This run uses the IHP SG13G2 PDK with a modified .lib file. The gates' delay, capacitance and power values were changed, so the results differ from those of the original IHP SG13G2. The other PDK files (.lef, .gds, wire RC) are unchanged.

===== src/rtl/alu_pkg.sv =====
// alu_pkg: shared opcode/func3 encodings and flag bundle for the RV32I ALU
package alu_pkg;
    localparam logic [6:0] OPC_OP     = 7'b0110011;
    localparam logic [6:0] OPC_OP_IMM = 7'b0010011;
    localparam logic [6:0] F7_ALT     = 7'b0100000;
    localparam logic [2:0] F3_ADD  = 3'b000;
    localparam logic [2:0] F3_SLL  = 3'b001;
    localparam logic [2:0] F3_SLT  = 3'b010;
    localparam logic [2:0] F3_SLTU = 3'b011;
    localparam logic [2:0] F3_XOR  = 3'b100;
    localparam logic [2:0] F3_SR   = 3'b101;
    localparam logic [2:0] F3_OR   = 3'b110;
    localparam logic [2:0] F3_AND  = 3'b111;
    typedef struct packed {
        logic carry;
        logic zero;
        logic negative;
        logic overflow;
    } alu_flags_t;
endpackage


===== src/rtl/alu_core.sv =====
// alu_core: combinational RV32I OP/OP-IMM decode, datapath and flags
// ports: op1/op2/imm operands, opcode/func3/func7 decode in; result + flags out
module alu_core
    import alu_pkg::*;
(
    input  logic [31:0] op1,
    input  logic [31:0] op2,
    input  logic [31:0] imm,
    input  logic [6:0]  opcode,
    input  logic [2:0]  func3,
    input  logic [6:0]  func7,
    output logic [31:0] result,
    output alu_flags_t  flags
);
    logic        is_r, valid, sub, arith, c, v;
    logic [31:0] b, sra;
    logic [32:0] sum, diff;
    logic [4:0]  shamt;
    logic        unused_f7;
    assign unused_f7 = ^{func7[6], func7[4:0]};
    assign is_r  = opcode == OPC_OP;
    assign valid = is_r || opcode == OPC_OP_IMM;
    assign b     = is_r ? op2 : imm;
    assign shamt = b[4:0];
    // ADDI has no subtract form; SRAI carries its arithmetic bit in imm[10]
    assign sub   = is_r && func7[5];
    assign arith = is_r ? func7[5] : imm[10];
    assign sum   = {1'b0, op1} + {1'b0, b};
    // bit 32 of the widened difference is the unsigned borrow
    assign diff  = {1'b0, op1} - {1'b0, b};
    assign sra   = $signed(op1) >>> shamt;
    always_comb begin
        result = '0;
        c = 1'b0;
        v = 1'b0;
        case (func3)
            F3_ADD: begin
                result = sub ? diff[31:0] : sum[31:0];
                c = sub ? diff[32] : sum[32];
                v = sub ? (op1[31] != b[31]) && (diff[31] != op1[31])
                        : (op1[31] == b[31]) && (sum[31] != op1[31]);
            end
            F3_SLL:  result = op1 << shamt;
            F3_SLT:  result = {31'b0, $signed(op1) < $signed(b)};
            F3_SLTU: result = {31'b0, op1 < b};
            F3_XOR:  result = op1 ^ b;
            F3_SR:   result = arith ? sra : op1 >> shamt;
            F3_OR:   result = op1 | b;
            default: result = op1 & b;
        endcase
        if (!valid) begin
            result = '0;
            c = 1'b0;
            v = 1'b0;
        end
    end
    assign flags = '{carry: c, zero: result == '0, negative: result[31], overflow: v};
endmodule


===== src/rtl/alu_top.sv =====
// alu_top: RV32I execute-stage ALU with registered (default) or combinational outputs
// ports: clk, rst_n (async active-low); op1, op2, imm, opcode, func3, func7 in;
//        result_alu, carry_flag, zero_flag, negative_flag, overflow_flag out
// macro: ALU_COMB_OUT_EN removes the output registers (clk/rst_n then unused)
module alu_top
    import alu_pkg::*;
(
    input  logic        clk,
    input  logic        rst_n,
    input  logic [31:0] op1,
    input  logic [31:0] op2,
    input  logic [31:0] imm,
    input  logic [6:0]  opcode,
    input  logic [2:0]  func3,
    input  logic [6:0]  func7,
    output logic [31:0] result_alu,
    output logic        carry_flag,
    output logic        zero_flag,
    output logic        negative_flag,
    output logic        overflow_flag
);
    logic [31:0] res;
    alu_flags_t  fl;
    alu_core u_core (
        .op1(op1), .op2(op2), .imm(imm), .opcode(opcode),
        .func3(func3), .func7(func7), .result(res), .flags(fl)
    );
`ifdef ALU_COMB_OUT_EN
    assign result_alu    = res;
    assign carry_flag    = fl.carry;
    assign zero_flag     = fl.zero;
    assign negative_flag = fl.negative;
    assign overflow_flag = fl.overflow;
`else
    always_ff @(posedge clk or negedge rst_n) begin
        if (!rst_n) begin
            result_alu    <= '0;
            carry_flag    <= 1'b0;
            zero_flag     <= 1'b0;
            negative_flag <= 1'b0;
            overflow_flag <= 1'b0;
        end else begin
            result_alu    <= res;
            carry_flag    <= fl.carry;
            zero_flag     <= fl.zero;
            negative_flag <= fl.negative;
            overflow_flag <= fl.overflow;
        end
    end
`endif
endmodule


===== config.mk =====
export PLATFORM = ihp-sg13g2
export DESIGN_NAME = alu_top
export DESIGN_NICKNAME = d
export VERILOG_FILES = /design/src/rtl/alu_pkg.sv /design/src/rtl/alu_core.sv /design/src/rtl/alu_top.sv
export SDC_FILE = /design/constraint.sdc
export NUM_CORES = 1
export LEC_CHECK = 0
export BUFFER_PORTS_ARGS = -buffer_cell sg13g2_buf_2
export CAP_MARGIN = 20
export CORE_ASPECT_RATIO = 1.25
export CORE_MARGIN = 25
export CORE_UTILIZATION = 50
export CTS_CLUSTER_SIZE = 8
export DETAILED_ROUTE_END_ITERATION = 6
export GPL_ROUTABILITY_DRIVEN = 0
export LIB_FILES = /design/modified/sg13g2_stdcell_typ_1p20V_25C.lib
export PLACE_DENSITY_LB_ADDON = 0.12
export SLEW_MARGIN = 20
export SYNTH_ARGS = -nofsm -noshare
export SYNTH_HDL_FRONTEND = slang
export SYNTH_SLANG_ARGS = --single-unit

===== constraint.sdc =====
create_clock -name clk -period 7.8 [get_ports clk]
set_input_delay 1.56 -clock clk [delete_from_list [all_inputs] [get_ports clk]]
set_output_delay 1.56 -clock clk [all_outputs]
set_load 0.005 [all_outputs]

===== ihp-sg13g2_excerpts/config.mk =====
# Some lines of ihp-sg13g2/config.mk
# The design's config.mk overrides what is set with ?=.
export DONT_USE_CELLS += \
sg13g2_lgcp_1 \
sg13g2_sighold \
sg13g2_slgcp_1 \
sg13g2_dfrbp_2
export IO_PLACER_V ?= Metal2
export IO_PLACER_H ?= Metal3
export CORE_MARGIN ?= 17.5
export PLACE_DENSITY ?= 0.65
export MIN_ROUTING_LAYER    ?= Metal2
export MAX_ROUTING_LAYER    ?= Metal5

===== ihp-sg13g2_excerpts/tech.lef =====
# Some lines of ihp-sg13g2/lef/sg13g2_tech.lef
LAYER Metal2
  TYPE ROUTING ;
  DIRECTION VERTICAL ;
  PITCH 0.48 ;
  WIDTH 0.20 ;
END Metal2
LAYER Metal3
  TYPE ROUTING ;
  DIRECTION HORIZONTAL ;
  PITCH 0.42 ;
  WIDTH 0.20 ;
END Metal3
LAYER Metal4
  TYPE ROUTING ;
  DIRECTION VERTICAL ;
  PITCH 0.48 ;
  WIDTH 0.20 ;
END Metal4
LAYER Metal5
  TYPE ROUTING ;
  DIRECTION HORIZONTAL ;
  PITCH 0.42 ;
  WIDTH 0.20 ;
END Metal5
# Some lines of ihp-sg13g2/lef/sg13g2_stdcell.lef
SITE CoreSite
  CLASS CORE ;
  SIZE 0.48 BY 3.78 ;
END CoreSite

===== ihp-sg13g2_excerpts/setRC.tcl =====
# Some lines of ihp-sg13g2/setRC.tcl
# Resistance in kohm and capacitance in pF, per um of wire. Final timing uses extracted values instead.
set_layer_rc -layer Metal2 -resistance 2.53519E-03 -capacitance 1.69121E-04
set_layer_rc -layer Metal3 -resistance 1.54329E-03 -capacitance 1.82832E-04
set_layer_rc -layer Metal4 -resistance 6.31424E-04 -capacitance 1.66454E-04
set_layer_rc -layer Metal5 -resistance 6.84051E-04 -capacitance 8.57431E-05
set_wire_rc -signal -resistance 2.07259E-03 -capacitance 1.73072E-04
set_wire_rc -clock -resistance 2.48603E-03 -capacitance 1.44812E-04

===== ihp-sg13g2_excerpts/modified/cells.lib =====
/* modified .lib: these are not the original PDK's values */
/* Excerpt of the modified library that the flow read. It holds, for a selection of cell families,
   the type with the most instances after synthesis of run 1. Some cells of the worst setup path
   after synthesis of run 1 are included. Delay tables are given for some arcs of that path, cut to
   the rows and columns near its slews and loads. Of an arc's conditions, only those that set its
   delay on the path are kept. The other tables are samples, cut to their first index points.
   Everything else is left out. */
/* /design/modified/sg13g2_stdcell_typ_1p20V_25C.lib (modified) */
library (sg13g2_stdcell_typ_1p20V_25C) {
  delay_model : table_lookup;
  capacitive_load_unit (1,pf);
  leakage_power_unit : "1pW";
  time_unit : "1ns";
  voltage_unit : "1V";
  nom_voltage : 1.2;
  power_lut_template (POWER_7x7ds1) {
    variable_1 : input_transition_time;
    variable_2 : total_output_net_capacitance;
  }
  lu_table_template (TIMING_DELAY_7x7ds1) {
    variable_1 : input_net_transition;
    variable_2 : total_output_net_capacitance;
  }
  power_lut_template (passive_POWER_7x1ds1) {
    variable_1 : input_transition_time;
  }
  cell (sg13g2_a21oi_1) {
    area : 9.072;
    cell_leakage_power : 96.1607;
    pin (Y) {
      direction : "output";
      function : "!((A1*A2)+B1)";
      max_capacitance : 0.3;
    }
    pin (A1) {
      direction : "input";
      capacitance : 0.00235086;
    }
    pin (A2) {
      direction : "input";
      capacitance : 0.0023786;
    }
    pin (B1) {
      direction : "input";
      capacitance : 0.00224507;
    }
  }
  cell (sg13g2_a221oi_1) {
    area : 14.5152;
    pin (Y) {
      direction : "output";
      function : "!((A1*A2)+(B1*B2)+C1)";
      max_capacitance : 0.3;
      timing () {
        related_pin : "C1";
        timing_sense : negative_unate;
        timing_type : combinational;
        when : "(!A1 * !A2 * B1 * !B2)";
        cell_rise (TIMING_DELAY_7x7ds1) {
          index_1 ("0.0186, 0.0966");
          index_2 ("0.001, 0.0234");
          values ( \
            "0.0845612, 0.31676", \
            "0.124034, 0.36165" \
          );
        }
      }
    }
    pin (A1) {
      direction : "input";
      capacitance : 0.00231391;
    }
    pin (A2) {
      direction : "input";
      capacitance : 0.00234193;
    }
    pin (B1) {
      direction : "input";
      capacitance : 0.00228113;
    }
    pin (B2) {
      direction : "input";
      capacitance : 0.00235606;
    }
    pin (C1) {
      direction : "input";
      capacitance : 0.0022276;
    }
  }
  cell (sg13g2_and2_1) {
    area : 9.072;
    cell_leakage_power : 72.9333;
    pin (X) {
      direction : "output";
      function : "(A*B)";
      max_capacitance : 0.3;
      timing () {
        related_pin : "A";
        timing_sense : positive_unate;
        timing_type : combinational;
        cell_rise (TIMING_DELAY_7x7ds1) {
          index_1 ("0.0186, 0.0966");
          index_2 ("0.001, 0.0234, 0.039");
          values ( \
            "0.0696124, 0.141836, 0.187724", \
            "0.103412, 0.176657, 0.222466" \
          );
        }
      }
    }
    pin (A) {
      direction : "input";
      capacitance : 0.00272054;
    }
    pin (B) {
      direction : "input";
      capacitance : 0.00271365;
    }
  }
  cell (sg13g2_buf_1) {
    area : 7.2576;
    cell_leakage_power : 130.174;
    pin (X) {
      direction : "output";
      function : "A";
      max_capacitance : 0.3;
    }
    pin (A) {
      direction : "input";
      capacitance : 0.00199178;
    }
  }
  cell (sg13g2_buf_8) {
    area : 23.5872;
    pin (X) {
      direction : "output";
      function : "A";
      max_capacitance : 2.4;
      timing () {
        related_pin : "A";
        timing_sense : positive_unate;
        timing_type : combinational;
        cell_fall (TIMING_DELAY_7x7ds1) {
          index_1 ("0.0186, 0.0966, 0.174");
          index_2 ("0.001, 0.1872, 0.312");
          values ( \
            "0.109691, 0.223736, 0.285885", \
            "0.174345, 0.290495, 0.352748", \
            "0.21739, 0.337306, 0.399586" \
          );
        }
      }
    }
    pin (A) {
      direction : "input";
      capacitance : 0.00753789;
    }
  }
  cell (sg13g2_dfrbpq_1) {
    area : 48.9888;
    cell_leakage_power : 495.201;
    pin (Q) {
      direction : "output";
      function : "IQ";
      max_capacitance : 0.3;
      timing () {
        related_pin : "CLK";
        timing_sense : non_unate;
        timing_type : rising_edge;
        cell_rise (TIMING_DELAY_7x7ds1) {
          index_1 ("0.0186, 0.0966");
          index_2 ("0.001, 0.0234, 0.039");
          values ( \
            "0.176633, 0.250358, 0.299305", \
            "0.219088, 0.293463, 0.342541" \
          );
        }
      }
    }
    pin (CLK) {
      direction : "input";
      capacitance : 0.00207726;
      internal_power () {
        rise_power (passive_POWER_7x1ds1) {
          index_1 ("0.0186, 0.0966, 0.174");
          values ( \
            "0.0121515, 0.0117266, 0.0117556" \
          );
        }
      }
    }
    pin (D) {
      direction : "input";
      capacitance : 0.00106471;
    }
    pin (RESET_B) {
      direction : "input";
      capacitance : 0.00381499;
    }
    ff (IQ,IQN) {
      clear : "RESET_B'";
      clocked_on : "CLK";
      next_state : "D";
    }
  }
  cell (sg13g2_inv_1) {
    area : 5.4432;
    cell_leakage_power : 68.6735;
    pin (Y) {
      direction : "output";
      function : "!(A)";
      max_capacitance : 0.3;
      timing () {
        related_pin : "A";
        timing_sense : negative_unate;
        timing_type : combinational;
        cell_rise (TIMING_DELAY_7x7ds1) {
          index_1 ("0.0186, 0.0966, 0.174");
          index_2 ("0.001, 0.0234, 0.039");
          values ( \
            "0.0345487, 0.142627, 0.21527", \
            "0.0669201, 0.213997, 0.289535", \
            "0.0830916, 0.27053, 0.354878" \
          );
        }
      }
    }
    pin (A) {
      direction : "input";
      capacitance : 0.0025807;
    }
  }
  cell (sg13g2_mux2_1) {
    area : 18.144;
    cell_leakage_power : 157.657;
    pin (X) {
      direction : "output";
      function : "(!S*A0)+(S*A1)";
      max_capacitance : 0.3;
      timing () {
        related_pin : "S";
        timing_sense : positive_unate;
        timing_type : combinational;
        when : "(!A0 * A1)";
        cell_fall (TIMING_DELAY_7x7ds1) {
          index_1 ("0.0186, 0.0966");
          index_2 ("0.001, 0.0234");
          values ( \
            "0.101737, 0.163657", \
            "0.130397, 0.192531" \
          );
        }
      }
      internal_power () {
        related_pin : "S";
        rise_power (POWER_7x7ds1) {
          index_1 ("0.0186, 0.0966");
          index_2 ("0.001, 0.0234, 0.039");
          values ( \
            "0.00816909, 0.00851163, 0.00853638", \
            "0.00808689, 0.00841206, 0.00846462" \
          );
        }
      }
    }
    pin (A0) {
      direction : "input";
      capacitance : 0.00255811;
    }
    pin (A1) {
      direction : "input";
      capacitance : 0.00265384;
    }
    pin (S) {
      direction : "input";
      capacitance : 0.00464629;
    }
  }
  cell (sg13g2_nand2_1) {
    area : 7.2576;
    cell_leakage_power : 65.8089;
    pin (Y) {
      direction : "output";
      function : "!(A*B)";
      max_capacitance : 0.3;
    }
    pin (A) {
      direction : "input";
      capacitance : 0.00256848;
    }
    pin (B) {
      direction : "input";
      capacitance : 0.00265053;
    }
  }
  cell (sg13g2_nand3b_1) {
    area : 12.7008;
    pin (Y) {
      direction : "output";
      function : "!(!A_N*B*C)";
      max_capacitance : 0.3;
      timing () {
        related_pin : "B";
        timing_sense : negative_unate;
        timing_type : combinational;
        cell_fall (TIMING_DELAY_7x7ds1) {
          index_1 ("0.0186, 0.0966");
          index_2 ("0.001, 0.0234");
          values ( \
            "0.0944689, 0.323266", \
            "0.136127, 0.379578" \
          );
        }
      }
    }
    pin (A_N) {
      direction : "input";
      capacitance : 0.00197808;
    }
    pin (B) {
      direction : "input";
      capacitance : 0.00264605;
    }
    pin (C) {
      direction : "input";
      capacitance : 0.00266096;
    }
  }
  cell (sg13g2_nor2_1) {
    area : 7.2576;
    cell_leakage_power : 65.5096;
    pin (Y) {
      direction : "output";
      function : "!(A+B)";
      max_capacitance : 0.3;
    }
    pin (A) {
      direction : "input";
      capacitance : 0.00231092;
    }
    pin (B) {
      direction : "input";
      capacitance : 0.00221849;
    }
  }
  cell (sg13g2_nor3_1) {
    area : 9.072;
    pin (Y) {
      direction : "output";
      function : "!(A+B+C)";
      max_capacitance : 0.3;
      timing () {
        related_pin : "A";
        timing_sense : negative_unate;
        timing_type : combinational;
        cell_rise (TIMING_DELAY_7x7ds1) {
          index_1 ("0.0186, 0.0966");
          index_2 ("0.001, 0.0234, 0.039");
          values ( \
            "0.122827, 0.440963, 0.659427", \
            "0.163744, 0.484774, 0.703923" \
          );
        }
      }
    }
    pin (A) {
      direction : "input";
      capacitance : 0.00228834;
    }
    pin (B) {
      direction : "input";
      capacitance : 0.00229692;
    }
    pin (C) {
      direction : "input";
      capacitance : 0.00220306;
    }
  }
  cell (sg13g2_o21ai_1) {
    area : 9.072;
    cell_leakage_power : 138.038;
    pin (Y) {
      direction : "output";
      function : "!((A1+A2)*B1)";
      max_capacitance : 0.3;
      timing () {
        related_pin : "A1";
        timing_sense : negative_unate;
        timing_type : combinational;
        cell_rise (TIMING_DELAY_7x7ds1) {
          index_1 ("0.0186, 0.0966, 0.174");
          index_2 ("0.001, 0.0234, 0.039");
          values ( \
            "0.102267, 0.342149, 0.506406", \
            "0.145883, 0.391729, 0.556418", \
            "0.174243, 0.43416, 0.599452" \
          );
        }
      }
      internal_power () {
        related_pin : "B1";
        rise_power (POWER_7x7ds1) {
          index_1 ("0.0186, 0.0966");
          index_2 ("0.001, 0.0234, 0.039");
          values ( \
            "0.00200232, 0.00260952, 0.00260051", \
            "0.00182099, 0.00233046, 0.00237654" \
          );
        }
      }
    }
    pin (A1) {
      direction : "input";
      capacitance : 0.00269724;
    }
    pin (A2) {
      direction : "input";
      capacitance : 0.00267248;
    }
    pin (B1) {
      direction : "input";
      capacitance : 0.0025677;
    }
  }
  cell (sg13g2_or2_1) {
    area : 9.072;
    cell_leakage_power : 73.5328;
    pin (X) {
      direction : "output";
      function : "(A+B)";
      max_capacitance : 0.3;
    }
    pin (A) {
      direction : "input";
      capacitance : 0.00244406;
    }
    pin (B) {
      direction : "input";
      capacitance : 0.00227415;
    }
  }
  cell (sg13g2_or4_1) {
    area : 14.5152;
    pin (X) {
      direction : "output";
      function : "(A+B+C+D)";
      max_capacitance : 0.3;
      timing () {
        related_pin : "B";
        timing_sense : positive_unate;
        timing_type : combinational;
        cell_fall (TIMING_DELAY_7x7ds1) {
          index_1 ("0.0186, 0.0966");
          index_2 ("0.001, 0.0234, 0.039");
          values ( \
            "0.242975, 0.359466, 0.414723", \
            "0.27852, 0.395221, 0.450721" \
          );
        }
      }
    }
    pin (A) {
      direction : "input";
      capacitance : 0.00256197;
    }
    pin (B) {
      direction : "input";
      capacitance : 0.00247218;
    }
    pin (C) {
      direction : "input";
      capacitance : 0.00243975;
    }
    pin (D) {
      direction : "input";
      capacitance : 0.00235847;
    }
  }
  cell (sg13g2_xnor2_1) {
    area : 14.5152;
    cell_leakage_power : 105.174;
    pin (Y) {
      direction : "output";
      function : "!(A^B)";
      max_capacitance : 0.3;
      timing () {
        related_pin : "B";
        timing_sense : non_unate;
        timing_type : combinational;
        cell_fall (TIMING_DELAY_7x7ds1) {
          index_1 ("0.0186, 0.0966");
          index_2 ("0.001, 0.0234");
          values ( \
            "0.0588242, 0.193236", \
            "0.0952181, 0.244729" \
          );
        }
      }
    }
    pin (A) {
      direction : "input";
      capacitance : 0.00444121;
    }
    pin (B) {
      direction : "input";
      capacitance : 0.00401976;
    }
  }
}

The following results are with the modified .lib, not the original.
; ---- The excerpt's cells in the synthesized netlist of run 1
[synth_cell_usage]
columns = cell_type, count, total_area_um2
row1 = o21ai_1, 180, 1633.0
row2 = buf_1, 180, 1306.4
row3 = nor2_1, 155, 1124.9
row4 = nand2_1, 149, 1081.4
row5 = mux2_1, 135, 2449.4
row6 = a21oi_1, 118, 1070.5
row7 = inv_1, 73, 397.4
row8 = nor3_1, 55, 499.0
row9 = a221oi_1, 52, 754.8
row10 = and2_1, 43, 390.1
row11 = xnor2_1, 40, 580.6
row12 = dfrbpq_1, 35, 1714.6
row13 = or2_1, 24, 217.7
row14 = buf_8, 14, 330.2
row15 = nand3b_1, 12, 152.4
row16 = or4_1, 6, 87.1
row17 = other types (20), 415, 6019.8
row18 = all cells, 1686, 19809.2

; ---- Slew, load and delay along the worst setup path after synthesis of run 1
; Ideal clock, no wire load.
[synth_launch]
path_kind = input to register
port_arrival_ns = 1.5600
[synth_arcs]
columns = cell_type, arc, edges, input_slew_ns, load_cap_pF, arc_delay_ns
row1 = buf_8, A to X, rise to rise, 0.0000, 0.0128, 0.0896
row2 = nand3b_1, B to Y, rise to fall, 0.0333, 0.0031, 0.1242
row3 = buf_4, A to X, fall to fall, 0.0924, 0.0085, 0.1794
row4 = or3_1, C to X, fall to fall, 0.0424, 0.0074, 0.1914
row5 = buf_8, A to X, fall to fall, 0.0645, 0.0291, 0.1652
row6 = buf_16, A to X, fall to fall, 0.0486, 0.0540, 0.1511
row7 = a22oi_1, A2 to Y, fall to rise, 0.0469, 0.0077, 0.1551
row8 = buf_8, A to X, rise to rise, 0.1444, 0.0236, 0.2053
row9 = xnor2_1, B to Y, rise to fall, 0.0541, 0.0109, 0.1380
row10 = nor4_2, B to Y, fall to rise, 0.1276, 0.0069, 0.2784
row11 = a21o_1, A2 to X, rise to rise, 0.2026, 0.0052, 0.2260
row12 = a22oi_1, A2 to Y, rise to fall, 0.0557, 0.0031, 0.1002
row13 = [... 3 more ...], -, -, -, -, -
row14 = a221oi_1, B1 to Y, rise to fall, 0.0578, 0.0023, 0.0934
row15 = buf_2, A to X, fall to fall, 0.0952, 0.0099, 0.1894
row16 = a221oi_1, C1 to Y, fall to rise, 0.0538, 0.0077, 0.1722
row17 = buf_8, A to X, rise to rise, 0.2318, 0.0164, 0.2400
row18 = nor4_1, B to Y, rise to fall, 0.0557, 0.0068, 0.0981
row19 = or4_1, B to X, fall to fall, 0.0934, 0.0070, 0.3082
row20 = nor3_1, A to Y, fall to rise, 0.0734, 0.0043, 0.1992
row21 = nor3_2, A to Y, rise to fall, 0.1733, 0.0031, 0.1254
row22 = buf_4, A to X, fall to fall, 0.0787, 0.0166, 0.1778
row23 = mux2_1, S to X, fall to fall, 0.0516, 0.0024, 0.1179
row24 = or4_1, B to X, fall to fall, 0.0330, 0.0054, 0.2726
row25 = nor4_2, B to Y, fall to rise, 0.0668, 0.0011, 0.1959
[synth_capture]
t_arrival_ns = 6.2973
required_ns = 7.6235
slack_ns = 1.3262

The following results are with the modified .lib, not the original.
==> impl_metrics.csv, run 1 <==
group,metric,value,unit
sta,drv_fanout,0,
pwr,p_leak,760,nW
clocking,cts_sinks,35,
finish,fillerInstances,2411,
clocking,cts_buffers,9,
pwr,vdd_drop_max,0.00189,V
finish,final_common_cell,"buf_1",
finish,layout.cells.non_filler,1812,
clocking,postCtsResizedCells,0,
sta,hold_viol_final,0,
global_route,grt_overflow,0,
global_route,antenna_found_initial,1,
place,dpl.hpwl,51.9,mm
clocking,clk_root_buffer_cell,"buf_8",
sta,tns,0,ps
pwr,power_density,41.8,mW/mm^2
global_route,grt_start_max_net_pins,9,
pwr,swShare,33.5,%
place,portBuffers,144,
finish,seq_area,0.00171,mm^2
floorplan,design.core.area,0.0389,mm^2
critical_path,worst-path-max-fanout,6,
sta,rsz0062_at_grt,"false",
critical_path,end_kind,"register",
synthesis,ys_types,36,
detailed_routing,wire_per_inst,33.7,um
detailed_routing,num_vias,13289,
sta,relSlewSlack,49.6,%
sta,tightestPinTransition,1260,ps
sta,min_period_over_period,93.8,%
status,status,"complete, no violations",
worst_hold_path,hold_class,"in -> async",
critical_path,worstSetupPathType,"in -> reg",
synthesis,synth-seq-cells,35,
detailed_routing,drtAntennaViolNets,0,
synthesis,synth_area_per_cell,11.8,um^2
synthesis,ys_warn_count,1,
finish,synthToLayoutAreaGrowth,4.77,%
detailed_routing,dr.pass1.iters,5,
synthesis,syn_inst,1686,
critical_path,arrival,7480,ps
finish,final_cell_mix,"buf_1, o21ai_1, buf_2",
clocking,clock_path_buffers,2,
finish,num-nets-final,1924,
synthesis,syn_nets,1801,
detailed_routing,drc,0,
clocking,htreeDepth,3,
pwr,switchingPower,0.291,mW
detailed_routing,drt_iter0_drc,1308,
floorplan,nWellTaps,0,
sta,setup_violations,0,
pwr,combPwrFrac,49.3,%
sta,fin_crit,7320,ps
synthesis,synth_ff_type,"dfrbpq_1",
floorplan,die_y,273,um
clocking,cts_tree,"done",
pwr,pwr-share-seq,30.8,%
global_route,grt_pass1_vias,12431,
pwr,power.internal,0.576,mW
critical_path,required,7960,ps
floorplan,design.portCount,151,
critical_path,start_kind,"input pin",
floorplan,std_cell_rows,58,
finish,drive_gt1_share,10.9,%
critical_path,worstSetupStartpoint,"opcode[0]",
finish,multi_input_area,0.0152,mm^2
clocking,postCtsHoldBufs,0,
finish,diodes,0,
job,maxCapViolCount,0,
clocking,clk_pin_slew_worst_paths,50,ps
floorplan,start_util,50.9,%
detailed_routing,wirelength,61.1,mm
synthesis,yosysSeqAreaShare,8.66,%
sta,fmax,0.137,GHz
critical_path,crit_end,"zero_flag$_DFF_PN0_",
clocking,cts_setup_buffers,0,
synthesis,netlist_area,0.0198,mm^2
floorplan,die_w,228,um
detailed_routing,avgViaCountPerCell,7.33,
place,dp_cells,1798,
pwr,clockPowerShare,19.9,%
sta,slew_viol_final,0,
global_route,grt.total_usage,12.7,%
floorplan,die-area,0.0622,mm^2
global_route,grt_pass1_wl,89.8,mm
## sequential cells by signal, summed over array words and instances (netlist names)
| name | cells |
|---|---|
| carry_flag | 1 |
| negative_flag | 1 |
| overflow_flag | 1 |
| result_alu | 31 |
| zero_flag | 1 |
## cell usage after synthesis, types with 43 or more instances
cell | instances | area [um^2]
nand3_1 | 72 | 653
mux2_1 | 135 | 2450
nor2_1 | 155 | 1120
mux4_1 | 50 | 1910
inv_1 | 73 | 397
a22oi_1 | 58 | 629
nor3_1 | 55 | 499
nand2_1 | 149 | 1080
o21ai_1 | 180 | 1630
a221oi_1 | 52 | 755
buf_1 | 180 | 1310
and2_1 | 43 | 390
buf_2 | 49 | 445
a21oi_1 | 118 | 1070
## routing by layer
| layer | routed length (um) | vias to the layer above | global-route usage [%] |
|---|---|---|---|
| Metal2 | 28400 | 6215 | 32.2 |
| Metal4 | 6260 | 17 | 1.11 |
| Metal5 | 96 | - | 0 |
| Metal1 | - | 6268 | - |
| Metal3 | 26300 | 789 | 19.0 |
## cell families after synthesis
logic type | after synthesis | share of synthesized area (%)
AO/OA/AOI/OAI | 444 | 22.9
XOR/XNOR | 46 | 3.37
flip-flops | 35 | 8.66
AND/OR/NAND/NOR | 634 | 28.3
multiplexers | 186 | 22.1
buffers and inverters | 341 | 14.6
## power groups by stage
stage               Combinational, mW  Clock, mW  Sequential [mW]
global placement                0.410          0            0.271
floorplan                       0.313          0            0.272
detailed placement              0.415          0            0.271
CTS                             0.417      0.175            0.267
global route                    0.462      0.184            0.267
finish                          0.428      0.173            0.267
## how the worst min path moves through the flow
stage | startpoint | end | cells after the start
4_1_cts | rst_n | result_alu[2]$_DFF_PN0_ | 1
5_1_grt | rst_n | result_alu[8]$_DFF_PN0_ | 1
3_3_place_gp | result_alu[0]$_DFF_PN0_ | result_alu[0] | 1
2_1_floorplan | rst_n | carry_flag$_DFF_PN0_ | 0
3_5_place_dp | result_alu[17]$_DFF_PN0_ | result_alu[17] | 1
6_report | rst_n | result_alu[2]$_DFF_PN0_ | 1
## critical path, stage by stage
cell and delay, ps:
buf_2 90, nand2_1 190, nor4_1 1090, a221oi_1 400
a21o_1 300, or3_1 240, a21o_1 240, a22oi_1 250
o21ai_1 240, a221oi_1 410, a221oi_1 270, buf_1 290
nor4_1 370, or4_1 310, nor3_1 120, nor3_2 360
mux2_1 220, or4_1 300, nor4_2 220
## per-stage QoR
step	hold WS (ps)	worst slack, ps	area, um^2	utilization, %	total power, mW
6_report	1590	480	20800	53.3	0.868
5_1_grt	1600	99.2	20800	53.3	0.913
4_1_cts	1590	535	20800	53.3	0.859
3_5_place_dp	1860	174	20500	52.6	0.686
3_3_place_gp	1860	292	20500	52.6	0.682
2_1_floorplan	1670	1330	19800	-	0.584
## final cells by class
type | count | share of cell area [%]
sequential | 35 | 8.26
clock buffer | 14 | 1.24
multi-input combinational | 1310 | 73.2
timing repair buffer | 379 | 15.3
inverter | 74 | 1.95
No activity file was read; power rests on OpenSTA's default activity.
==> run 2, diff against run 1 <==
--- a/config.mk
+++ b/config.mk
@@ -7,7 +7,7 @@
 export LEC_CHECK = 0
 export BUFFER_PORTS_ARGS = -buffer_cell sg13g2_buf_2
 export CAP_MARGIN = 20
-export CORE_ASPECT_RATIO = 1.25
+export CORE_ASPECT_RATIO = 1.2
 export CORE_MARGIN = 25
 export CORE_UTILIZATION = 50
 export CTS_CLUSTER_SIZE = 8
The following results are with the modified .lib, not the original.
==> impl_metrics.csv, run 2 (same netlist as run 1, synthesis figures left out) <==
group,metric,value,unit
place,dp_cells,1790,
pwr,vdd_drop_max,0.00155,V
place,dpl_cell_area,0.0205,mm^2
floorplan,design.portCount,151,
finish,drive_gt1_share,11.0,%
detailed_routing,wire_per_inst,33.4,um
finish,synthToLayoutAreaGrowth,4.67,%
finish,postLayoutCellArea,0.0207,mm^2
finish,largest_register,"result_alu",
global_route,grt_pass1_wl,89.3,mm
place,dpl.hpwl,51.2,mm
finish,diodes,0,
critical_path,slowest_stage,"a221oi_1",
clocking,htreeDepth,3,
status,status,"complete, no violations",
finish,final_common_cell,"buf_1",
critical_path,crit_family,"simple AND/OR/NAND/NOR gates",
sta,fmax,0.138,GHz
floorplan,design.core.area,0.0390,mm^2
clocking,clk_root_buffer_cell,"buf_8",
finish,layout.cells.non_filler,1805,
detailed_routing,dr.pass1.iters,5,
detailed_routing,drc,0,
sta,rsz0062_at_grt,"false",
critical_path,worstPathCellList,"buf_2 > nand3b_1 > nor3_2 > buf_1 > mux2_1 > a22oi_1 > nand4_1 > a21o_1 > a22oi_1 > o21ai_1 > a221oi_1 > a221oi_1 > buf_1 > nor4_1 > or4_1 > nor3_1 > nor3_2 > mux2_1 > or4_1 > nor4_2",
floorplan,nWellTaps,0,
place,portBuffers,144,
critical_path,worst-path-max-fanout,8,
job,maxCapViolCount,0,
place,place_ws,224,ps
critical_path,crit_buf_inv,3,
clocking,cts_tree,"done",
finish,num-nets-final,1917,
global_route,grt_start_max_net_pins,9,
sta,tns,0,ps
sta,worst_slack,575,ps
global_route,antenna_found_initial,0,
detailed_routing,wirelength,60.2,mm
floorplan,std_cell_rows,57,
sta,hold_viol_final,0,
finish,fin_util,53.2,%
critical_path,end_kind,"register",
clocking,cts_sinks,35,
global_route,grt_pass1_vias,12468,
floorplan,die-area,0.0621,mm^2
global_route,grt_overflow,0,
clocking,cts_buffers,9,
sta,tightestPinTransition,1010,ps
clocking,clock_path_buffers,2,
floorplan,die_y,268,um
detailed_routing,drtAntennaViolNets,0,
finish,final_cell_mix,"buf_1, o21ai_1, buf_2",
floorplan,start_util,50.8,%
critical_path,required,7960,ps
critical_path,slowest_delay,480,ps
floorplan,die_w,232,um
worst_hold_path,hold_class,"in -> async",
sta,min_period_over_period,92.6,%
sta,drv_fanout,0,
sta,fin_crit,7230,ps
sta,slew_viol_final,0,
sta,relSlewSlack,59.8,%
detailed_routing,num_vias,13130,
clocking,clk_pin_slew_worst_paths,50,ps
critical_path,worstSetupPathType,"in -> reg",
sta,setup_violations,0,
finish,largest_register_ffs,31,
critical_path,start_kind,"input pin",
global_route,grt.total_usage,12.3,%
detailed_routing,avgViaCountPerCell,7.27,
pwr,power_density,41.5,mW/mm^2
pwr,p_leak,761,nW
detailed_routing,drt_iter0_drc,1208,
clocking,postCtsHoldBufs,0,
critical_path,arrival,7380,ps
[run 2: cell types whose count changed in the layout (fill, tap and decap cells not counted), sizes merged]
cell,before,now
buf,393,386
[run 2: layout make-up]
| cell class | instances | area, um^2 |
|---|---|---|
| clock buffer | 14 | 258 |
| fill | 2458 | 18300 |
| inverter | 74 | 405 |
| multi-input combinational | 1310 | 15200 |
| sequential | 35 | 1710 |
| timing repair buffer | 372 | 3160 |
[run 2: worst paths after layout]
path                            from                  endpoint  slack, ps  cells past startpoint
setup / recovery           opcode[5]       zero_flag$_DFF_PN0_        570                     20
hold / removal                 rst_n  result_alu[22]$_DFF_PN0_       1530                      1
max in group asynchronous      rst_n  result_alu[10]$_DFF_PN0_       4950                      4
min in group clk             op1[31]   overflow_flag$_DFF_PN0_       1660                      3
[run 2: layer usage]
metal	GRT usage [%]	wire length, um	share of wire [%]	up-vias
Metal1	-	-	-	6261
Metal2	30.3	28100	47	6203
Metal3	19.4	26900	45	651
Metal4	0.873	5070	8.4	15
Metal5	0	120	0.20	-
[run 2: timing repair]
item | in CTS | in global routing
gates resized for setup | 0 | 0
setup buffers | 0 | 1
hold endpoints to repair | 0 | 0
setup endpoints to repair | 0 | 1
[run 2: power by group]
| group | internal [mW] | switching, mW |
|---|---|---|
| registers | 0.267 | 0.000184 |
| logic | 0.188 | 0.234 |
| clock network | 0.119 | 0.0513 |
| total | 0.574 | 0.286 |
[run 2: per-stage QoR]
| step | hold slack, ps | power (mW) |
|---|---|---|
| after floorplan | 1670 | 0.584 |
| after global placement | 1860 | 0.677 |
| after detailed placement | 1860 | 0.682 |
| after CTS | 1510 | 0.853 |
| after global routing | 1530 | 0.907 |
| final | 1530 | 0.861 |
==> run 3, diff against run 2 <==
==> constraint.sdc (replaced) <==
create_clock -name clk -period 7.9 [get_ports clk]
set_input_delay 1.58 -clock clk [delete_from_list [all_inputs] [get_ports clk]]
set_output_delay 1.58 -clock clk [all_outputs]
set_load 0.005 [all_outputs]
The following results are with the modified .lib, not the original.
==> impl_metrics.csv, run 3 (same netlist as run 1, synthesis figures left out) <==
group,metric,value,unit
global_route,grt.total_usage,12.3,%
clocking,cts_tree,"done",
detailed_routing,dr.pass1.iters,5,
critical_path,worst-path-max-fanout,8,
clocking,cts_sinks,35,
finish,seq_area,0.00171,mm^2
sta,relSlewSlack,63.5,%
detailed_routing,drt_iter0_drc,1164,
finish,fin_util,53.0,%
pwr,swShare,33.3,%
global_route,grt_pass1_wl,88.7,mm
sta,fin_crit,7410,ps
global_route,grt_start_max_net_pins,9,
sta,tightestPinTransition,915,ps
sta,min_period_over_period,93.8,%
pwr,pwr-share-seq,31.0,%
sta,hold_viol_final,0,
finish,diodes,0,
worst_hold_path,hold_class,"in -> async",
finish,multi_input_area,0.0152,mm^2
pwr,p_leak,759,nW
floorplan,start_util,50.8,%
finish,largest_register_ffs,31,
sta,fmax,0.135,GHz
clocking,cts_buffers,9,
finish,final_common_cell,"buf_1",
place,portBuffers,144,
finish,fillerInstances,2477,
clocking,clk_pin_slew_worst_paths,50,ps
clocking,htreeDepth,3,
pwr,clockPowerShare,19.9,%
pwr,combPwrFrac,49.1,%
pwr,vdd_drop_max,0.00113,V
global_route,antenna_found_initial,0,
floorplan,die_y,268,um
detailed_routing,num_vias,13095,
global_route,grt_util_metal3,19.4,%
sta,setup_violations,0,
place,dpl.hpwl,50.9,mm
floorplan,std_cell_rows,57,
clocking,clk_root_buffer_cell,"buf_8",
finish,synthToLayoutAreaGrowth,4.27,%
detailed_routing,drc,0,
floorplan,die-area,0.0621,mm^2
floorplan,die_w,232,um
pwr,power.internal,0.567,mW
critical_path,crit_end,"zero_flag$_DFF_PN0_",
critical_path,start_kind,"input pin",
status,status,"complete, no violations",
floorplan,design.portCount,151,
critical_path,worstSetupPathType,"in -> reg",
sta,drv_fanout,0,
critical_path,arrival,7560,ps
global_route,use_metal4,1.01,%
detailed_routing,avgViaCountPerCell,7.25,
place,dpl_cell_area,0.0204,mm^2
job,maxCapViolCount,0,
detailed_routing,wirelength,60.2,mm
pwr,switchingPower,0.283,mW
detailed_routing,drtAntennaViolNets,0,
floorplan,nWellTaps,0,
pwr,power_density,41.2,mW/mm^2
global_route,grt_overflow,0,
global_route,grt_pass1_vias,12404,
finish,postLayoutCellArea,0.0207,mm^2
finish,final_cell_mix,"buf_1, o21ai_1, buf_2",
global_route,metal2_usage,30.0,%
critical_path,required,8060,ps
critical_path,worstSetupStartpoint,"opcode[5]",
detailed_routing,wire_per_inst,33.4,um
pwr,total_power,0.850,mW
finish,largest_register,"result_alu",
critical_path,end_kind,"register",
finish,num-nets-final,1918,
floorplan,design.core.area,0.0390,mm^2
global_route,busiest_layer,"Metal2",
clocking,clock_path_buffers,2,
sta,slew_viol_final,0,
finish,drive_gt1_share,10.7,%
==> run 3: cell types whose count changed in the layout (fill, tap and decap cells not counted) <==
cell / change
buf_16: -1
buf_1: +5
buf_8: -3
==> run 3: metrics by stage <==
step	TNS, ps	worst slack [ps]	std cells	hold WS (ps)
finish	0	492	1806	1540
detailed placement	0	253	1788	1880
CTS	0	616	1802	1520
global route	-40.6	-40.6	1806	1520
global placement	0	395	1788	1880
floorplan	0	1410	1686	1690
==> run 3: worst min path at each step <==
stage	cells past startpoint	from	slack, ps	to
floorplan	0	rst_n	1690	carry_flag$_DFF_PN0_
global placement	1	rst_n	1880	result_alu[23]$_DFF_PN0_
detailed placement	1	rst_n	1880	result_alu[23]$_DFF_PN0_
CTS	1	rst_n	1520	result_alu[23]$_DFF_PN0_
global route	1	rst_n	1520	result_alu[23]$_DFF_PN0_
finish	1	rst_n	1540	result_alu[23]$_DFF_PN0_
==> run 3: layer usage <==
metal / routed length [um] / vias to the layer above
Metal5: 103 / -
Metal4: 5740 / 20
Metal3: 27000 / 688
Metal2: 27400 / 6129
Metal1: - / 6258
==> run 3: what timing repair did <==
| item | CTS | global route |
|---|---|---|
| hold buffers | 0 | 0 |
| resized for setup | 0 | 0 |
| endpoints found under the setup margin | 0 | 1 |
| setup buffers | 0 | 4 |
==> run 3: layout make-up <==
type / instances / area share, %
clock buffers: 14 / 1.25
flip-flops and latches: 35 / 8.30
repair buffers: 373 / 14.9
inverters: 74 / 1.96
multi-input cells: 1310 / 73.6
==> run 3: power by group through the flow <==
stage / Clock (mW) / Combinational (mW) / Sequential (mW)
finish: 0.169 / 0.417 / 0.264
global route: 0.182 / 0.451 / 0.263
CTS: 0.173 / 0.406 / 0.264
detailed placement: 0 / 0.404 / 0.268
global placement: 0 / 0.400 / 0.268
floorplan: 0 / 0.309 / 0.268
==> run 3: worst max-delay path, stage by stage <==
cell,delay (ps)
buf_2,150
nand3b_1,160
or3_1,390
buf_1,440
a22oi_1,270
buf_1,290
nand3_1,170
nand4_1,220
a21o_1,280
a22oi_1,320
o21ai_1,280
a221oi_1,520
a221oi_1,150
buf_2,250
buf_1,210
nor4_1,390
or4_1,310
nor3_1,120
nor3_2,340
mux2_1,220
or4_1,290
nor4_2,210
